<file path="config.mk">
export PLATFORM = asap7
export DESIGN_NAME = imem_port_arbiter_flat
export DESIGN_NICKNAME = d
export VERILOG_FILES = /design/src/rtl/imem_port_arbiter_if.sv /design/src/rtl/imem_port_arbiter.sv /design/src/flat_wrapper.sv
export SDC_FILE = /design/constraint.sdc
export NUM_CORES = 1
export LEC_CHECK = 0
export ABC_AREA = 1
export BUFFER_PORTS_ARGS = -buffer_cell BUFx2_ASAP7_75t_R
export CORE_MARGIN = 0.5
export CORE_UTILIZATION = 45
export CORNER = BC
export DETAILED_ROUTE_END_ITERATION = 12
export GPL_ROUTABILITY_DRIVEN = 1
export PLACE_DENSITY = 0.72
export SLEW_MARGIN = 15
export SYNTH_ARGS = -nofsm -noshare
export SYNTH_HDL_FRONTEND = slang
export SYNTH_SLANG_ARGS = --single-unit
</file>
<file path="constraint.sdc">
# times in ps, capacitances in fF
create_clock -name clk -period 418 [get_ports clk]
set_clock_uncertainty 15 [all_clocks]
set_input_delay 62.7 -clock clk [delete_from_list [all_inputs] [get_ports clk]]
set_output_delay 62.7 -clock clk [all_outputs]
set_load 2 [all_outputs]
</file>
<file path="src/rtl/imem_port_arbiter_if.sv">
// Requester-side bundle for the instruction memory port: one request
// handshake carrying a byte address, one response handshake carrying the
// instruction word and an error flag.
interface imem_port_arbiter_if;
    logic        req_valid;
    logic        req_ready;
    logic [31:0] req_addr;
    logic        rsp_valid;
    logic        rsp_ready;
    logic [31:0] rsp_data;
    logic        rsp_err;

    // Requester view: issues requests, consumes responses
    modport master (
        output req_valid, req_addr, rsp_ready,
        input  req_ready, rsp_valid, rsp_data, rsp_err
    );

    // Arbiter view: accepts requests, produces responses
    modport slave (
        input  req_valid, req_addr, rsp_ready,
        output req_ready, rsp_valid, rsp_data, rsp_err
    );
endinterface

</file>
<file path="src/rtl/imem_port_arbiter.sv">
// Two-requester (fetch, debug) arbiter in front of a combinational-read
// instruction memory. One transaction at a time: accept in IDLE, drive the
// memory for one cycle in ACCESS, hold the response in RESP until taken.
// Ties are broken round-robin against the last granted requester.
module imem_port_arbiter #(
    parameter int unsigned MEM_BYTES = 128
) (
    input  logic               clk,
    input  logic               reset_n,
    imem_port_arbiter_if.slave f,
    imem_port_arbiter_if.slave d,
    output logic [31:0]        mem_addr,
    input  logic [31:0]        mem_rdata,
    output logic               busy
);

    // Highest byte address at which a whole word still fits in memory
    localparam logic [31:0] ADDR_MAX = 32'(MEM_BYTES - 4);

    typedef enum logic [1:0] {IDLE, ACCESS, RESP} state_t;
    typedef enum logic {REQ_F, REQ_D} req_t;

    state_t      state;
    state_t      state_nx;
    req_t        owner;
    req_t        last_grant;
    req_t        grant;
    logic        grant_f;
    logic        grant_d;
    logic        accept;
    logic        addr_ok;
    logic [31:0] addr_q;
    logic [31:0] rsp_data_q;
    logic        rsp_err_q;

    // Round-robin pick: a lone requester wins, a tie goes to the one not served last
    always_comb begin
        grant_f = f.req_valid && (!d.req_valid || last_grant == REQ_D);
        grant_d = d.req_valid && (!f.req_valid || last_grant == REQ_F);
        grant   = grant_d ? REQ_D : REQ_F;
        addr_ok = (addr_q[1:0] == 2'b00) && (addr_q <= ADDR_MAX);
    end

    // State register
    always_ff @(posedge clk or negedge reset_n) begin
        if (!reset_n) begin
            state <= IDLE;
        end else begin
            state <= state_nx;
        end
    end

    // Next state and all handshake/memory outputs, decoded from the current state
    always_comb begin
        state_nx    = state;
        accept      = 1'b0;
        busy        = 1'b1;
        mem_addr    = '0;
        f.req_ready = 1'b0;
        d.req_ready = 1'b0;
        f.rsp_valid = 1'b0;
        f.rsp_data  = '0;
        f.rsp_err   = 1'b0;
        d.rsp_valid = 1'b0;
        d.rsp_data  = '0;
        d.rsp_err   = 1'b0;
        case (state)
            IDLE: begin
                busy        = 1'b0;
                f.req_ready = grant_f;
                d.req_ready = grant_d;
                if (grant_f || grant_d) begin
                    accept   = 1'b1;
                    state_nx = ACCESS;
                end
            end
            ACCESS: begin
                if (addr_ok) begin
                    mem_addr = addr_q;
                end
                state_nx = RESP;
            end
            RESP: begin
                if (owner == REQ_F) begin
                    f.rsp_valid = 1'b1;
                    f.rsp_data  = rsp_data_q;
                    f.rsp_err   = rsp_err_q;
                    if (f.rsp_ready) begin
                        state_nx = IDLE;
                    end
                end else begin
                    d.rsp_valid = 1'b1;
                    d.rsp_data  = rsp_data_q;
                    d.rsp_err   = rsp_err_q;
                    if (d.rsp_ready) begin
                        state_nx = IDLE;
                    end
                end
            end
            default: state_nx = IDLE;
        endcase
    end

    // Request capture on accept, response capture at the end of ACCESS
    always_ff @(posedge clk or negedge reset_n) begin
        if (!reset_n) begin
            addr_q     <= '0;
            owner      <= REQ_F;
            last_grant <= REQ_D;
            rsp_data_q <= '0;
            rsp_err_q  <= 1'b0;
        end else if (accept) begin
            addr_q     <= (grant == REQ_D) ? d.req_addr : f.req_addr;
            owner      <= grant;
            last_grant <= grant;
        end else if (state == ACCESS) begin
            rsp_data_q <= addr_ok ? mem_rdata : '0;
            rsp_err_q  <= !addr_ok;
        end
    end

endmodule

</file>
<file path="src/flat_wrapper.sv">
// flat-port wrapper written by rule: the top's interface ports become plain ports
module imem_port_arbiter_flat 
#(
    parameter int unsigned MEM_BYTES = 128
)
  (clk, reset_n, mem_addr, mem_rdata, busy, f_req_valid, f_req_addr, f_rsp_ready, f_req_ready, f_rsp_valid, f_rsp_data, f_rsp_err, d_req_valid, d_req_addr, d_rsp_ready, d_req_ready, d_rsp_valid, d_rsp_data, d_rsp_err);
  imem_port_arbiter_if f_i ();
  imem_port_arbiter_if d_i ();
  input  logic clk;
  input  logic reset_n;
  output logic [31:0] mem_addr;
  input  logic [31:0] mem_rdata;
  output logic busy;
  input wire logic [$bits(f_i.req_valid)-1:0] f_req_valid;
  input wire logic [$bits(f_i.req_addr)-1:0] f_req_addr;
  input wire logic [$bits(f_i.rsp_ready)-1:0] f_rsp_ready;
  output wire logic [$bits(f_i.req_ready)-1:0] f_req_ready;
  output wire logic [$bits(f_i.rsp_valid)-1:0] f_rsp_valid;
  output wire logic [$bits(f_i.rsp_data)-1:0] f_rsp_data;
  output wire logic [$bits(f_i.rsp_err)-1:0] f_rsp_err;
  input wire logic [$bits(d_i.req_valid)-1:0] d_req_valid;
  input wire logic [$bits(d_i.req_addr)-1:0] d_req_addr;
  input wire logic [$bits(d_i.rsp_ready)-1:0] d_rsp_ready;
  output wire logic [$bits(d_i.req_ready)-1:0] d_req_ready;
  output wire logic [$bits(d_i.rsp_valid)-1:0] d_rsp_valid;
  output wire logic [$bits(d_i.rsp_data)-1:0] d_rsp_data;
  output wire logic [$bits(d_i.rsp_err)-1:0] d_rsp_err;
  assign f_i.req_valid = f_req_valid;
  assign f_i.req_addr = f_req_addr;
  assign f_i.rsp_ready = f_rsp_ready;
  assign f_req_ready = f_i.req_ready;
  assign f_rsp_valid = f_i.rsp_valid;
  assign f_rsp_data = f_i.rsp_data;
  assign f_rsp_err = f_i.rsp_err;
  assign d_i.req_valid = d_req_valid;
  assign d_i.req_addr = d_req_addr;
  assign d_i.rsp_ready = d_rsp_ready;
  assign d_req_ready = d_i.req_ready;
  assign d_rsp_valid = d_i.rsp_valid;
  assign d_rsp_data = d_i.rsp_data;
  assign d_rsp_err = d_i.rsp_err;
  imem_port_arbiter #(.MEM_BYTES(MEM_BYTES)) u_core (.clk(clk), .reset_n(reset_n), .f(f_i), .d(d_i), .mem_addr(mem_addr), .mem_rdata(mem_rdata), .busy(busy));
endmodule
</file>
* Yosys cells after proc, flatten, opt, wreduce, memory -nomap -nowiden *
Index checks and enable logic that the tools add are counted.

operators by class
  shifts and indexed selects = 0
  $add $sub $neg = 0
  magnitude comparators = 1
  equality and inequality tests = 5
  multiplexer cells = 27
  $mul = 0
  bitwise gates (word level) = 2
  divide/modulo/power cells = 0
  reductions and logical operators = 13

operators with widths
  kind                                                                     number
  32-bit two-way mux                                                       8
  32-bit by 7-bit <= comparator with 1-bit output (second input constant)  1
  1-bit two-way mux                                                        14
  2-bit two-way mux                                                        4
  2-bit case mux with 3 select lines                                       1
  2-bit logical NOT                                                        2
  1-bit logical AND                                                        3
  1-bit logical NOT                                                        3
  1-bit logical OR                                                         3
  3-bit by 2-bit != test with 1-bit output (second input constant)         1
  3-bit != test (second input constant)                                    1
  3-bit AND reduction                                                      1
  2-bit by 1-bit == test with 1-bit output (second input constant)         1
  2-bit == test (second input constant)                                    1
  2-bit by 1-bit != test with 1-bit output (second input constant)         1
  1-bit inverter                                                           2
  2-bit AND reduction                                                      1

word-level totals
  bits of input ports = 102
  RAM bits = 0
  memory bits (read-only) = 0
  register bits after elaboration = 69
  latch bits = 0
  memories kept = 0

* Logic depth before layout (Yosys ltp) *
  depth in word-level cells = 8
  depth in mapped cells = 7
  depth with buffers taken out = 7

* Worst setup path after synthesis *
Ideal clock, no wire load.

  path type = register to output
  start = register u_core.addr_q[25]
  end = output mem_addr[2]
  stages on the path, launching flop included = 7
  slack = 193.6 ps
  arrival time = 146.7 ps
  path through = DFFASRHQNx1 -> NAND2x2 -> NOR2x2 -> NAND2x2 -> NOR2x2 -> NAND2x2 -> NOR3x1

between the ends
  longest elaborated chain between the ends = 4

ends and longest elaborated chain
  what                                             RTL line                  RTL
  start: declaration                               imem_port_arbiter.sv:32   logic [31:0] addr_q;
  start signal: assignment                         imem_port_arbiter.sv:113  addr_q <= (grant == REQ_D) ? d.req_addr : f.req_addr;
  32-bit by 7-bit <= comparator with 1-bit output  imem_port_arbiter.sv:41   addr_ok = (addr_q[1:0] == 2'b00) && (addr_q <= ADDR_MAX);
  1-bit logical AND                                imem_port_arbiter.sv:41
  32-bit two-way mux                               imem_port_arbiter.sv:78   if (addr_ok) begin
  32-bit two-way mux                               imem_port_arbiter.sv:67   case (state)
  end: declaration                                 flat_wrapper.sv:11        output logic [31:0] mem_addr;

No other way between the ends.

* Worst setup path after layout *
  start = register u_core.state[0]
  end = output d_rsp_data[9]

between the ends
  longest elaborated chain between the ends = 2

ends and longest elaborated chain
  what                      RTL line                 RTL
  start: declaration        imem_port_arbiter.sv:23  state_t state;
  start signal: assignment  imem_port_arbiter.sv:49  state <= state_nx;
  2-bit == test             imem_port_arbiter.sv:67
  32-bit two-way mux        imem_port_arbiter.sv:67
  end: declaration          flat_wrapper.sv:26       output wire logic [$bits(d_i.rsp_data)-1:0] d_rsp_data;

No other way between the ends.

==> parameters.txt <==
Parameter                              Value

Floorplan
  Floorplan row count    44
  Initial core utilization    46.41%
  Die footprint    173.5 sq um
  Core region area    143.7 sq um
  Io pins    205
  Die Wd    13.17 um
  Die boundary height    13.17 um

Hold path
  Worst hold path stage count    3
  Hold EP    u_core.rsp_data_q[1]$_DFFE_PN0P_
  Worst hold start    mem_rdata[1]
  Hold crit path type    input pin to flop

STA
  Hold slack final    15.69 ps
  Unrepaired setup endpoints after global routing    false
  Time the worst path needs with I/O delays and setup    318.8 ps
  Worst slew margin relative to its limit    48.69%
  Final Hold Fails    0
  Final worst path period share    76.26%
  Slew at the pin with the worst max-slew slack    164.2 ps
  Final Setup Violations    0
  Final max-slew violation count    0
  Maximum operating frequency    3137 MHz
  Summed negative setup slack over all endpoints    0 ps

CTS
  Maximum level of the CTS H-tree    3
  Clock slew seen by the registers of the worst setup and hold paths    16 ps
  Post-CTS Resized    0
  Root buf cell    BUFx4
  CTS Buffer Depth    2
  CTS Buf Count    9
  Post-CTS setup buffers    0
  Hold buffer count at cts    0
  Number of clock sinks seen by CTS    69
  Clock network latency to the later pin of the worst-skew pair    45 ps
  CTS tree    built

Yosys
  Seq/Total Area, Yosys    39.22%
  Mean instance size in the synthesized netlist    0.1295 sq um
  Synthesis warning total    1
  Number of standard cells after synthesis    515
  Unique masters post-synth    24
  Number of register bits inferred by synthesis    69
  Cell area after synthesis    66.69 sq um

Job
  Total of max-cap violations    0

Pwr
  Net switching power    450.1 uW
  Sequential power share    35.9%
  Total power density per cell area    12,480 mW/mm^2
  Internal power of the cells    591.2 uW
  Peak supply drop    3.445 mV
  Combinational power share    46.1%
  Proportion of power drawn by the clock network    18.0%
  Sw Ratio    43.22%
  Leak Pwr    42.30 nW

Cells and area
  Total inserted antenna cells    0
  Nets@finish    845
  Area Growth Syn to Fin    25.10%
  Combined flip-flop and latch cell area    26.16 sq um
  Leading cell type in the layout, fill and taps excluded    BUFx2
  Multi-input gate area in the final layout    31.99 sq um
  Fillcell total    827
  Share of post-route cells with drive strength above 1    42.57%
  Layout Cells excl Fill    835
  Most frequent cells in the layout    179 x BUFx2, 75 x INVx1, 73 x NAND2x1, 69 x DFFASRHQNx1, 69 x TIEHIx1

Placed design
  Number of port buffers    177
  Half-perimeter wire length after detailed placement    987.7 um
  GP Congestion    0.5678
  Cell Count Post-Placement    820

Global route
  Overflow after GRT    0
  Wire length of the first global-routing pass    2175 um
  GRT Resource Usage Total    9.365%
  Number of global-route vias before repair    5,052
  Pin count of the biggest net entering global routing    65

Setup path
  Depth of the most critical reg-to-reg path    5
  WP data arrival    241 ps
  Type of the setup path with the least slack    flop to output port
  CP max FO    35
  Critical path endpoint category    output port
  Launching element type of the critical path    flop
  RR Endpoint    u_core.addr_q[5]$_DFFE_PN0P_
  Worst R2R Start    u_core.state[1]$_DFFE_PN0P_
  Worst setup slack for register-to-register paths    146 ps
  Worst endpoint required time    340 ps

Drt
  Initial DRT Pass Iterations    4
  Sum of routed wire length over all layers    1282 um
  Routed Antenna Nets    0
  Vias    4,883
  Number of DRC markers in iteration 0    84
  DR vias/cell    5.848
  Total DRC errors in the routed layout    0
  Wire per inst    1.535 um

Run status
  Status    complete, no violations
metrics by stage:
stage          total power [mW]  utilization (%)  instance area [sq um]  setup slack, ps
2_1_floorplan            0.8111                -                  70.80            193.6
3_3_place_gp             0.8510            56.79                  81.60            149.2
3_5_place_dp             0.8586            56.79                  81.60            145.8
4_1_cts                   1.043            58.06                  83.43            99.90
5_1_grt                   1.079            58.06                  83.43            89.57
6_report                  1.041            58.06                  83.43            99.24
cells in the mapped netlist:
library cell | number | area share [%]
OA211x2 | 1 | 0.17
NOR2x2 | 8 | 1.7
OAI21x1 | 32 | 5.6
AO21x1 | 35 | 4.6
AOI21x1 | 1 | 0.17
AO221x1 | 1 | 0.22
DFFASRHQNx1 | 69 | 39
NAND3x1 | 2 | 0.48
BUFx4f | 4 | 0.70
NOR2x1 | 7 | 0.92
INVx3 | 1 | 0.11
BUFx2 | 47 | 5.1
AOI22x1 | 32 | 7.0
TIELOx1 | 1 | 0.066
TIEHIx1 | 1 | 0.066
INVx1 | 75 | 4.9
BUFx12f | 3 | 1.2
NAND2x1 | 73 | 9.6
NOR3x1 | 5 | 1.2
OA21x2 | 32 | 4.9
BUFx3 | 5 | 0.66
AND2x2 | 68 | 8.9
AND3x1 | 2 | 0.26
NAND2x2 | 10 | 2.2
kinds of logic after synthesis:
kind of cell    count (synthesis)  synth area share, %
compound gates                134                22.65
simple gates                  175                25.30
buf+inv                       135                12.70
flops                          69                39.22
other cells                     2               0.1312
worst max-delay path, cell delays in order, from the launching register on:
cell	delay (ps)
DFFASRHQNx1	61
AND3x1	74
AND2x2	39
BUFx2	16
power by group through the flow:
stage | Clock (mW) | Combinational [mW] | Sequential, mW
after floorplan | 0 | 0.440 | 0.371
after global placement | 0 | 0.473 | 0.378
after detailed placement | 0 | 0.480 | 0.379
after CTS | 0.189 | 0.480 | 0.374
after global routing | 0.197 | 0.504 | 0.379
final | 0.187 | 0.480 | 0.374
final cells by class:
class,count,area share (%)
tie cells,96,5.033
clock buffers,15,2.185
multi-input cells,309,38.34
inverters,76,4.020
well taps,88,3.076
repair buffers,182,15.99
flip-flops and latches,69,31.35
sequential cells by signal, indices dropped and copies added, names as in the netlist:
signal,count
u_core.state,2
u_core.rsp_data_q,32
u_core.addr_q,32
u_core.rsp_err_q,1
u_core.owner,1
u_core.last_grant,1
layer usage:
metal	share of wire [%]	routed length [um]	track usage [%]	vias up
M7	0	0	0	-
M6	0	0	0	0
M5	3.4	44	2.639	0
M4	12	152	3.938	90
M3	47	607	18.71	358
M2	37	477	20.47	2487
M1	-	-	-	1948
worst max path at each step:
stage | start | endpoint | slack (ps)
floorplan | u_core.addr_q[25]$_DFFE_PN0P_ | mem_addr[2] | 194
global placement | u_core.state[1]$_DFFE_PN0P_ | u_core.owner$_DFFE_PN0P_ | 149
detailed placement | u_core.state[1]$_DFFE_PN0P_ | u_core.owner$_DFFE_PN0P_ | 146
CTS | u_core.state[0]$_DFFE_PN0P_ | d_rsp_data[9] | 100
global route | u_core.state[0]$_DFFE_PN0P_ | d_rsp_data[9] | 90
finish | u_core.state[0]$_DFFE_PN0P_ | d_rsp_data[9] | 99
No activity file was read; power rests on OpenSTA's default activity.
